## src/rtl/dm_arbiter.sv

```systemverilog
// Two-port arbiter in front of the word-only data memory: serialises CPU and
// debug/DMA accesses, screens out-of-range addresses, and splits partial writes into read-modify-write.
module dm_arbiter #(
    parameter int ADDR_W = 12,
    parameter int DEPTH  = 3072,
    parameter bit RR_EN  = 1'b1
) (
    input  logic              clk,
    input  logic              reset,
    input  logic              p0_valid,
    output logic              p0_ready,
    input  logic              p0_we,
    input  logic [ADDR_W-1:0] p0_addr,
    input  logic [31:0]       p0_wdata,
    input  logic [3:0]        p0_be,
    input  logic [31:0]       p0_pc,
    output logic              p0_resp_valid,
    output logic [31:0]       p0_resp_rdata,
    output logic              p0_resp_err,
    input  logic              p1_valid,
    output logic              p1_ready,
    input  logic              p1_we,
    input  logic [ADDR_W-1:0] p1_addr,
    input  logic [31:0]       p1_wdata,
    input  logic [3:0]        p1_be,
    output logic              p1_resp_valid,
    output logic [31:0]       p1_resp_rdata,
    output logic              p1_resp_err,
    output logic              dm_we,
    output logic [ADDR_W-1:0] dm_addr,
    output logic [31:0]       dm_wdata,
    output logic [31:0]       dm_pc,
    input  logic [31:0]       dm_rdata
);

    typedef enum logic [1:0] {S_IDLE, S_RD, S_WR, S_RESP} state_t;

    localparam logic [ADDR_W:0] DEPTH_EXT = (ADDR_W+1)'(DEPTH);

    state_t            state_q, state_d;
    logic              ptr_q, ptr_d;
    logic              owner_q, owner_d;
    logic              we_q, we_d;
    logic [ADDR_W-1:0] addr_q, addr_d;
    logic [31:0]       wdata_q, wdata_d;
    logic [3:0]        be_q, be_d;
    logic [31:0]       pc_q, pc_d;
    logic [31:0]       rdata_q, rdata_d;
    logic              err_q, err_d;

    logic              gnt0, gnt1;
    logic              req_we;
    logic [ADDR_W-1:0] req_addr;
    logic [31:0]       req_wdata;
    logic [3:0]        req_be;
    logic [31:0]       req_pc;
    logic              req_oor;
    logic [31:0]       merged;

    // Grant only from IDLE; ready is suppressed while reset is held
    always_comb begin
        gnt0 = 1'b0;
        gnt1 = 1'b0;
        if (state_q == S_IDLE && !reset) begin
            if (p0_valid && p1_valid) begin
                if (RR_EN && ptr_q) gnt1 = 1'b1;
                else                gnt0 = 1'b1;
            end else if (p0_valid) begin
                gnt0 = 1'b1;
            end else if (p1_valid) begin
                gnt1 = 1'b1;
            end
        end
    end

    assign p0_ready  = gnt0;
    assign p1_ready  = gnt1;
    assign req_we    = gnt1 ? p1_we    : p0_we;
    assign req_addr  = gnt1 ? p1_addr  : p0_addr;
    assign req_wdata = gnt1 ? p1_wdata : p0_wdata;
    assign req_be    = gnt1 ? p1_be    : p0_be;
    assign req_pc    = gnt1 ? 32'h0    : p0_pc;
    assign req_oor   = ({1'b0, req_addr} >= DEPTH_EXT);

    always_comb begin
        merged = '0;
        for (int unsigned i = 0; i < 4; i++) begin
            merged[8*i +: 8] = be_q[i] ? wdata_q[8*i +: 8] : rdata_q[8*i +: 8];
        end
    end

    always_comb begin
        state_d = state_q;
        ptr_d   = ptr_q;
        owner_d = owner_q;
        we_d    = we_q;
        addr_d  = addr_q;
        wdata_d = wdata_q;
        be_d    = be_q;
        pc_d    = pc_q;
        rdata_d = rdata_q;
        err_d   = err_q;
        case (state_q)
            S_IDLE: begin
                if (gnt0 || gnt1) begin
                    owner_d = gnt1;
                    we_d    = req_we;
                    addr_d  = req_addr;
                    wdata_d = req_wdata;
                    be_d    = req_be;
                    pc_d    = req_pc;
                    rdata_d = '0;
                    err_d   = req_oor;
                    if (req_oor)                     state_d = S_RESP;
                    else if (req_we && req_be == '0) state_d = S_RESP;
                    else if (!req_we)                state_d = S_RD;
                    else if (req_be == '1)           state_d = S_WR;
                    else                             state_d = S_RD;
                end
            end
            S_RD: begin
                rdata_d = dm_rdata;
                state_d = we_q ? S_WR : S_RESP;
            end
            S_WR: begin
                state_d = S_RESP;
            end
            S_RESP: begin
                if (RR_EN) ptr_d = ~owner_q;
                state_d = S_IDLE;
            end
            default: state_d = S_IDLE;
        endcase
    end

    // Every output is forced low during reset, including a write in flight
    always_comb begin
        dm_we         = 1'b0;
        dm_addr       = '0;
        dm_wdata      = '0;
        dm_pc         = '0;
        p0_resp_valid = 1'b0;
        p0_resp_rdata = '0;
        p0_resp_err   = 1'b0;
        p1_resp_valid = 1'b0;
        p1_resp_rdata = '0;
        p1_resp_err   = 1'b0;
        if (!reset) begin
            case (state_q)
                S_RD: begin
                    dm_addr = addr_q;
                end
                S_WR: begin
                    dm_we    = 1'b1;
                    dm_addr  = addr_q;
                    dm_wdata = merged;
                    dm_pc    = pc_q;
                end
                S_RESP: begin
                    if (owner_q) begin
                        p1_resp_valid = 1'b1;
                        p1_resp_rdata = we_q ? 32'h0 : rdata_q;
                        p1_resp_err   = err_q;
                    end else begin
                        p0_resp_valid = 1'b1;
                        p0_resp_rdata = we_q ? 32'h0 : rdata_q;
                        p0_resp_err   = err_q;
                    end
                end
                default: ;
            endcase
        end
    end

    always_ff @(posedge clk) begin
        if (reset) begin
            state_q <= S_IDLE;
            ptr_q   <= 1'b0;
            owner_q <= 1'b0;
            we_q    <= 1'b0;
            addr_q  <= '0;
            wdata_q <= '0;
            be_q    <= '0;
            pc_q    <= '0;
            rdata_q <= '0;
            err_q   <= 1'b0;
        end else begin
            state_q <= state_d;
            ptr_q   <= ptr_d;
            owner_q <= owner_d;
            we_q    <= we_d;
            addr_q  <= addr_d;
            wdata_q <= wdata_d;
            be_q    <= be_d;
            pc_q    <= pc_d;
            rdata_q <= rdata_d;
            err_q   <= err_d;
        end
    end

endmodule

```

## config.mk

```make
export PLATFORM = asap7
export DESIGN_NAME = dm_arbiter
export DESIGN_NICKNAME = d
export VERILOG_FILES = /design/src/rtl/dm_arbiter.sv
export SDC_FILE = /design/constraint.sdc
export NUM_CORES = 1
export LEC_CHECK = 0
export ABC_CLOCK_PERIOD_IN_PS = 370
export BUFFER_PORTS_ARGS = -buffer_cell BUFx2_ASAP7_75t_R
export CORE_MARGIN = 3
export CORE_UTILIZATION = 51
export CORNER = TC
export CTS_CLUSTER_SIZE = 28
export DETAILED_ROUTE_END_ITERATION = 7
export PLACE_DENSITY = 0.83
export SLEW_MARGIN = 10
export SYNTH_ARGS = -nofsm -noshare
export SYNTH_HDL_FRONTEND = slang
export SYNTH_SLANG_ARGS = --single-unit
export TNS_END_PERCENT = 50
```

## constraint.sdc

```tcl
# times in ps, capacitances in fF
create_clock -name clk -period 370 [get_ports clk]
set_clock_uncertainty 5 [all_clocks]
set_input_delay 37 -clock clk [delete_from_list [all_inputs] [get_ports clk]]
set_output_delay 37 -clock clk [all_outputs]
set_load 10 [all_outputs]
```

# After elaboration in Yosys (flattened, before gate mapping)
# Cells that the tools add are included.
[totals]
out_inout_bits = 147
input_bits = 166
register_bits = 118
[op_classes]
reduce_logical = 11
bitwise = 1
order_cmp = 1
n_eq_ne = 5
mux = 54
[op_table]
columns = ["operator", "count"]
rows = [
  ["$mux W32", 14],
  ["$pmux W32 S2", 1],
  ["$mux W12", 3],
  ["$mux W8", 4],
  ["$mux W1", 25],
  ["$ge A12 B12 Y1 const B", 1],
  ["$mux W2", 5],
  ["$pmux W2 S4", 1],
  ["$eq A2 B2 Y1 const B", 2],
  ["$eq A4 B4 Y1 const B", 1],
  ["$logic_not A4 Y1", 1],
  ["$mux W4", 1],
  ["$reduce_and A2 Y1", 2],
  ["$logic_and A1 B1 Y1", 3],
  ["$eq A2 B1 Y1 const B", 1],
  ["$logic_not A2 Y1", 1],
  ["$ne A2 B1 Y1 const B", 1],
  ["$reduce_bool A2 Y1", 1],
  ["$reduce_or A2 Y1", 1],
  ["$logic_not A1 Y1", 1],
  ["$logic_or A1 B1 Y1", 1],
  ["$not A1 Y1", 1],
]

# Logic depth before layout (Yosys ltp)
# Gate-level depths: netlist of the first run.
[logic_depth]
word_depth = 12
ltp_mapped = 9
ltp_nobuf = 6

# Worst setup path before layout of the first run
# OpenSTA, ideal clock, no wires.
[synth_timing]
path_type = "register to output"
startpoint = "register state_q[0]"
endpoint = "output port p1_resp_rdata[10]"
t_required_ps = 328.0
arrival_time_ps = 298.9
path_stages_with_launch = 7
setup_slack_ps = 29.1
path_cell_list = "DFFHQNx1 -> BUFx6f -> OR3x1 -> NOR2x1 -> NAND2x1 -> BUFx3 -> NOR2x1"
[synth_via]
elab_chain_cells = 3
[synth_rtl]
columns = ["item", "line_no", "source"]
rows = [
  ["start: declaration", "40", "state_t state_q, state_d;"],
  ["start signal: assignment", "188", "state_q <= state_d;"],
  ["$eq A2 B2 Y1", "149", "case (state_q)"],
  ["$mux W32", "149", ""],
  ["$mux W32", "148", "if (!reset) begin"],
  ["end: declaration", "27", "output logic [31:0] p1_resp_rdata,"],
]
# No other way between the ends.

# Final worst setup path of the first run
[layout_timing]
startpoint = "register state_q[0]"
endpoint = "output port p0_resp_rdata[10]"
[layout_via]
elab_chain_cells = 3
[layout_rtl]
columns = ["item", "line_no", "source"]
rows = [
  ["$eq A2 B2 Y1", "149", ""],
  ["$mux W32", "149", ""],
  ["$mux W32", "148", ""],
  ["end: declaration", "18", "output logic [31:0] p0_resp_rdata,"],
]
# No other way between the ends.

==> results.md, run 1 <==
* CTS tree: done
* Synthesis-stage register bit count at 118
* IO Pins at 313
* Fmax at 2.64 GHz
* M3 routed WL at 1.58 mm
* Core Region at 187 um^2
* Vias in the first global route at 8640
* CTS clk-pin slew, worst paths at 15 ps
* Syn avg cell area at 0.121 um^2
* Worst EP required at 328 ps
* Min-delay worst type: primary input to register
* Post-synthesis xor/xnor area fraction at 0.00162
* Slew headroom at 0.392
* Share of layout cells above drive strength 1 at 0.609
* Initial core utilization at 0.528
* Max IR drop VDD at 3950 uV
* Max-Cap Viols at 0
* Layout Nets at 1461
* Register area share after synthesis at 0.348
* Pwr per Cell Area at 8840 nW/um^2
* Layout filler cell count at 751
* Post-route cell area at 148 um^2
* Worst Setup Path Type: register to output pin
* Status: finished with violations
* GRT Util Overall at 0.100
* Final WL at 3.72 mm
* Setup Viol. Count Final at 52
* Async SR Flop Fraction at 0
* Synthesized cell area at 98.9 um^2
* Worst-skew pair later-pin latency at 85 ps
* Root buf cell: BUFx4
* # diodes at 0
* WP data arrival at 337 ps
* Port bufs at 312
* Post-DRT Antenna Nets at 0
* Max-slew violation count at 0
* Compound-Gate Fraction of Synth Area at 0.262
* Startpoint types: register
* Vias/cell at 6.94
* Adder-cell area share of the yosys netlist at 0
* Ys flop type: DFFHQNx1
* Worst-Margin Slew at 195 ps
* Most common cell in the synthesized netlist: NOR2x1
* Yosys top cell by area: DFFHQNx1
* Syn nets at 986
* Area growth from synthesis to layout at 49.7%
* Number of remaining DRC errors at 0
* Failing checks: negative setup slack
* Crit. End Element: output pin
* Crit path time final at 379 ps
* Gr ovfl total at 0
* Iter 0 DRT Violations at 300
* Largest net degree at the start of global routing at 76
* Cells after Synth at 820
* Detailed Routing Iterations Pass 1 at 4
* Die Wd at 19.9 um
* Routability congestion estimate at 0.571
* Final Hold Viols at 0
* Final WS setup at -8.72 ps
* Pleak at 160 nW
* Synth top cells by count: NOR2x1 (142), DFFHQNx1 (118), NAND2x1 (108), OA211x2 (104)
* Tcrit/Tclk final at 1.02
* Placed inst area at 120 um^2
* Warnings from Yosys at 1
* Rows at 50
* Via count at 9772
* M2 Wirelength at 1.08 mm
* Clock tree buffer depth at 2
* First-pass GRT wire length at 4.89 mm
* Top layer in use: M5
* Ranking of synthesized cells by area: DFFHQNx1 (35%), NOR2x1 (13%), OA211x2 (12%), NAND2x1 (9.6%), AO21x1 (5.2%)
* Simple-gate share of the synthesized area at 0.309
* Post-synth cell types at 28
* # H-tree levels at 4
* TritonCTS Buffers at 17
* M4 WL post-DR at 658 um
* Top-area cell type share of the netlist area at 0.348
* RSZ-0062 raised after global routing: yes
* CTS Sinks at 118
* Post-DR wirelength/cell at 2.64 um
* WHS at 2.95 ps
* DIE HEIGHT at 19.9 um
* CP Max Fanout at 16
* Die ar. at 397 um^2
* Largest family of logic cells by synthesized area: simple AND/OR/NAND/NOR gates
* Post-DP HPWL at 2.54 mm
## final cells by class
class / count / area (um^2) / share of cell area
Clock inverter: 5 / 0.467 / 0.00315
Sequential cell: 118 / 34.4 / 0.233
Multi-Input combinational cell: 584 / 57.5 / 0.389
Clock buffer: 27 / 5.72 / 0.0386
Timing Repair Buffer: 531 / 44.9 / 0.303
Inverter: 43 / 2.00 / 0.0135
Tap cell: 100 / 2.92 / 0.0197
## worst paths after layout
kind | startpoint | end | slack (ps) | depth (start not counted)
setup reg to reg | state_q[1] | owner_q | 31 | 7
hold reg to reg | err_q | err_q | 64 | 2
hold / removal | p1_addr[0] | addr_q[0] | 3 | 4
setup / recovery | state_q[0] | p0_resp_rdata[10] | -9 | 6
## critical path: stages (launching register included)
cell and delay (ps):
DFFHQNx2 73, OR3x1 45, NOR2x1 27, NAND2x2 21, BUFx6f 34, NOR2x1 16, BUFx3 32
## placed cells by master (no fill, tap or decap), drive strengths merged
cell,instances
OA21,36
OR4,3
NAND2,110
DFFHQN,118
AO211,1
INV,48
AND3,14
OR3,8
AND5,3
OAI21,3
OA31,1
AO22,1
OA211,104
NOR2,142
XOR2,1
OR5,1
OR2,32
AOI21,33
AND2,31
AO33,1
AO21,59
BUF,558
## routing by layer
layer | up-vias | GRT usage
M1 | 3692 | -
M2 | 4967 | 0.183
M3 | 891 | 0.169
M4 | 222 | 0.0790
M5 | 0 | 0.0691
M6 | 0 | 0
M7 | - | 0
## state kept, by name, summed over array words and instances (netlist names), 2 cells and up
| signal | cells |
|---|---|
| addr_q | 12 |
| be_q | 4 |
| pc_q | 32 |
| rdata_q | 32 |
| state_q | 2 |
| wdata_q | 32 |
## metrics by stage
step | TNS (ps) | utilization | power (mW) | worst slack [ps] | std cells
floorplan | 0 | - | 0.707 | 29.1 | 820
global placement | 0 | 0.643 | 0.756 | 40.9 | 1173
detailed placement | 0 | 0.643 | 0.759 | 37.9 | 1173
CTS | -16.7 | 0.748 | 1.29 | -2.45 | 1365
global route | -956 | 0.790 | 1.33 | -20.8 | 1408
finish | -231 | 0.790 | 1.31 | -8.72 | 1408
## cell families (layout without fill, tap and decap cells)
kind of cell	Yosys count	count (layout)
AOI/OAI and AO/OA	239	239
xor gates and xnor gates	1	1
buffers and inverters	118	606
DFF	118	118
and+or+nand+nor	344	344
## power by group
group	internal (mW)	switching (mW)
Sequential	0.436	0.0438
Combinational	0.163	0.167
Clock	0.328	0.171
## what timing repair did
item | 4_1_cts | 5_1_grt
pin swaps | 1 | 5
endpoints found under the setup margin | 131 | 134
hold buffers | 149 | 32
resized for setup | 113 | 160
gates cloned | 0 | 6
endpoints found under the hold margin | 106 | 31
setup buffers | 11 | 5
Power figures use the tool's default switching activity.
==> inputs of run 2 (changes only) <==
--- a/config.mk
+++ b/config.mk
@@ -7,12 +7,14 @@
 export LEC_CHECK = 0
 export ABC_CLOCK_PERIOD_IN_PS = 370
 export BUFFER_PORTS_ARGS = -buffer_cell BUFx2_ASAP7_75t_R
+export CAP_MARGIN = 20
 export CORE_MARGIN = 3
 export CORE_UTILIZATION = 51
 export CORNER = TC
 export CTS_CLUSTER_SIZE = 28
 export DETAILED_ROUTE_END_ITERATION = 7
 export PLACE_DENSITY = 0.83
+export SKIP_CTS_REPAIR_TIMING = 1
 export SLEW_MARGIN = 10
 export SYNTH_ARGS = -nofsm -noshare
 export SYNTH_HDL_FRONTEND = slang
==> run 2 against run 1 <==
The flow still finishes with violations (negative setup slack). Die area is the same. Worst hold slack improved by 0.33 ps. Clock-buffer cell count unchanged. Sequential share of layout area is 0.91 points lower. Combinational power increased by 5%. Highest routed layer is now M7.
==> results.md, run 2 (synthesized netlist as in run 1, its figures left out) <==
* R2R setup slack at -9 ps (-40 ps)
* CTS tree: done
* Die Wd at 19.9 um (unchanged)
* Routability congestion estimate at 0.571 (unchanged)
* CP Max Fanout at 8 (-8)
* Die ar. at 397 um^2 (unchanged)
* RSZ-0062 raised after global routing: yes
* Post-DRT Antenna Nets at 0 (unchanged)
* Vias/cell at 7.10 (+2.3%)
* Port bufs at 312 (unchanged)
* CP Buf/Inv Count at 2 (unchanged)
* WP data arrival at 349 ps (+12 ps)
* Final WS setup at -20.8 ps (-12.1 ps)
* TritonCTS Buffers at 17 (unchanged)
* Final Hold Viols at 0 (unchanged)
* Setup_tns at -1276 ps (-1045 ps)
* CP Cell Sequence: OR3x1 > NOR2x1 > NAND2x2 > BUFx4f > NOR2x1 > BUFx4f
* Core Region at 187 um^2 (unchanged)
* Pwr per Cell Area at 8640 nW/um^2 (-2.2%)
* Startpoint types: register
* Rows at 50 (unchanged)
* Vias in the first global route at 7650 (-11%)
* Post-DP HPWL at 2.54 mm (unchanged)
* CTS clk-pin slew, worst paths at 14 ps (about the same)
* Iter 0 DRT Violations at 374 (+25%)
* DIE HEIGHT at 19.9 um (unchanged)
* Crit. End Element: output pin
* Fmax at 2.56 GHz (-3.1%)
* # H-tree levels at 4 (unchanged)
* First-pass GRT wire length at 4.49 mm (-8.1%)
* Failing checks: negative setup slack
* Via count at 10100 (+3.5%)
* Post-DR wirelength/cell at 2.82 um (+6.9%)
* Slew headroom at 0.474 (+0.0825)
* Commonest non-fill, non-tap cells in the layout: BUFx2 (374), NOR2x1 (116), DFFHQNx1 (116)
* # diodes at 0 (unchanged)
* Clock tree buffer depth at 2 (unchanged)
* Worst-skew pair later-pin latency at 85 ps (about the same)
* Final WL at 4.02 mm (+8.2%)
* GRT Util Overall at 0.0927 (-0.00740)
* CTS Sinks at 118 (unchanged)
* Number of remaining DRC errors at 0 (unchanged)
* Layout Nets at 1478 (+1.2%)
* Max-Cap Viols at 0 (unchanged)
* Slowest-stage cell, CP: DFFHQNx2
* Min-delay worst type: primary input to register
* Area growth from synthesis to layout at 55.8%
* Initial core utilization at 0.528 (unchanged)
* Setup Viol. Count Final at 128 (+150%)
* Fin util at 0.822 (+0.0323)
* Status: finished with violations
* Max-slew violation count at 0 (unchanged)
* Largest net degree at the start of global routing at 76 (unchanged)
* Pleak at 177 nW (+10%)
* Tcrit/Tclk final at 1.06 (+0.0326)
* Root buf cell: BUFx4
* Layout filler cell count at 703 (-6.4%)
* Worst Setup Path Type: register to output pin
* Largest stage delay, worst path at 75 ps (+2 ps)
* Crit-path leading delay family: simple AND/OR/NAND/NOR gates
* Worst-Margin Slew at 168 ps (-26.4 ps)
* Detailed Routing Iterations Pass 1 at 4 (unchanged)
* Gr ovfl total at 0 (unchanged)
* Max IR drop VDD at 4110 uV (+4.2%)
* Crit path time final at 391 ps (+12.1 ps)
* Share of layout cells above drive strength 1 at 0.622 (+0.0133)
* Worst EP required at 328 ps (about the same)
* IO Pins at 313 (unchanged)
* Most common cell after layout, fill and taps aside: BUFx2
* Top Registers: pc_q x32, rdata_q x32, wdata_q x32
-- run 2: tightest hold or removal path, delay by kind of cell --
| kind | cells | cell delay (ps) |
|---|---|---|
| buf+inv | 1 | 13 |
| simple gates | 1 | 17 |
| compound gates | 1 | 22 |
-- run 2: layout make-up --
| class | count | area (um^2) | area share |
|---|---|---|---|
| Multi-Input combinational cell | 584 | 58.2 | 0.378 |
| Clock buffer | 27 | 5.72 | 0.0371 |
| Clock inverter | 5 | 0.467 | 0.00303 |
| Sequential cell | 118 | 34.4 | 0.224 |
| Timing Repair Buffer | 547 | 50.1 | 0.326 |
| Inverter | 43 | 2.01 | 0.0131 |
| Timing Repair inverter | 1 | 0.0875 | 0.000568 |
| Tap cell | 100 | 2.92 | 0.0189 |
-- run 2: path summary, 6_finish.rpt --
kind / from / to / depth (start not counted)
hold reg to reg: err_q / err_q / 2
setup reg to reg: state_q[1] / pc_q[23] / 7
hold / removal: p1_wdata[31] / wdata_q[31] / 3
setup / recovery: state_q[1] / p0_resp_rdata[11] / 6
-- run 2: where the power goes --
group          internal, mW  switching, mW  total, mW
clock network         0.328          0.174      0.501
logic                 0.174          0.174      0.348
registers             0.435         0.0465      0.482
-- run 2: metal layers --
| layer | GRT usage | vias up | wire length, um | share of wire |
|---|---|---|---|---|
| M7 | 0 | - | 2 | 0.00050 |
| M6 | 0 | 2 | 0 | 0 |
| M5 | 0.0755 | 2 | 426 | 0.11 |
| M4 | 0.0823 | 208 | 663 | 0.16 |
| M3 | 0.138 | 929 | 1770 | 0.44 |
| M2 | 0.173 | 5250 | 1160 | 0.29 |
| M1 | - | 3726 | - | - |
-- run 2: per-stage QoR --
step	instance area [um^2]	power [mW]	instances	hold slack, ps	setup slack [ps]
global placement	120	0.756	1173	63.1	40.9
finish	154	1.33	1425	3.28	-20.8
CTS	127	1.25	1205	-22.3	-44.0
detailed placement	120	0.759	1173	63.8	37.9
global route	154	1.35	1425	-0.658	-29.8
floorplan	98.9	0.707	820	46.6	29.1
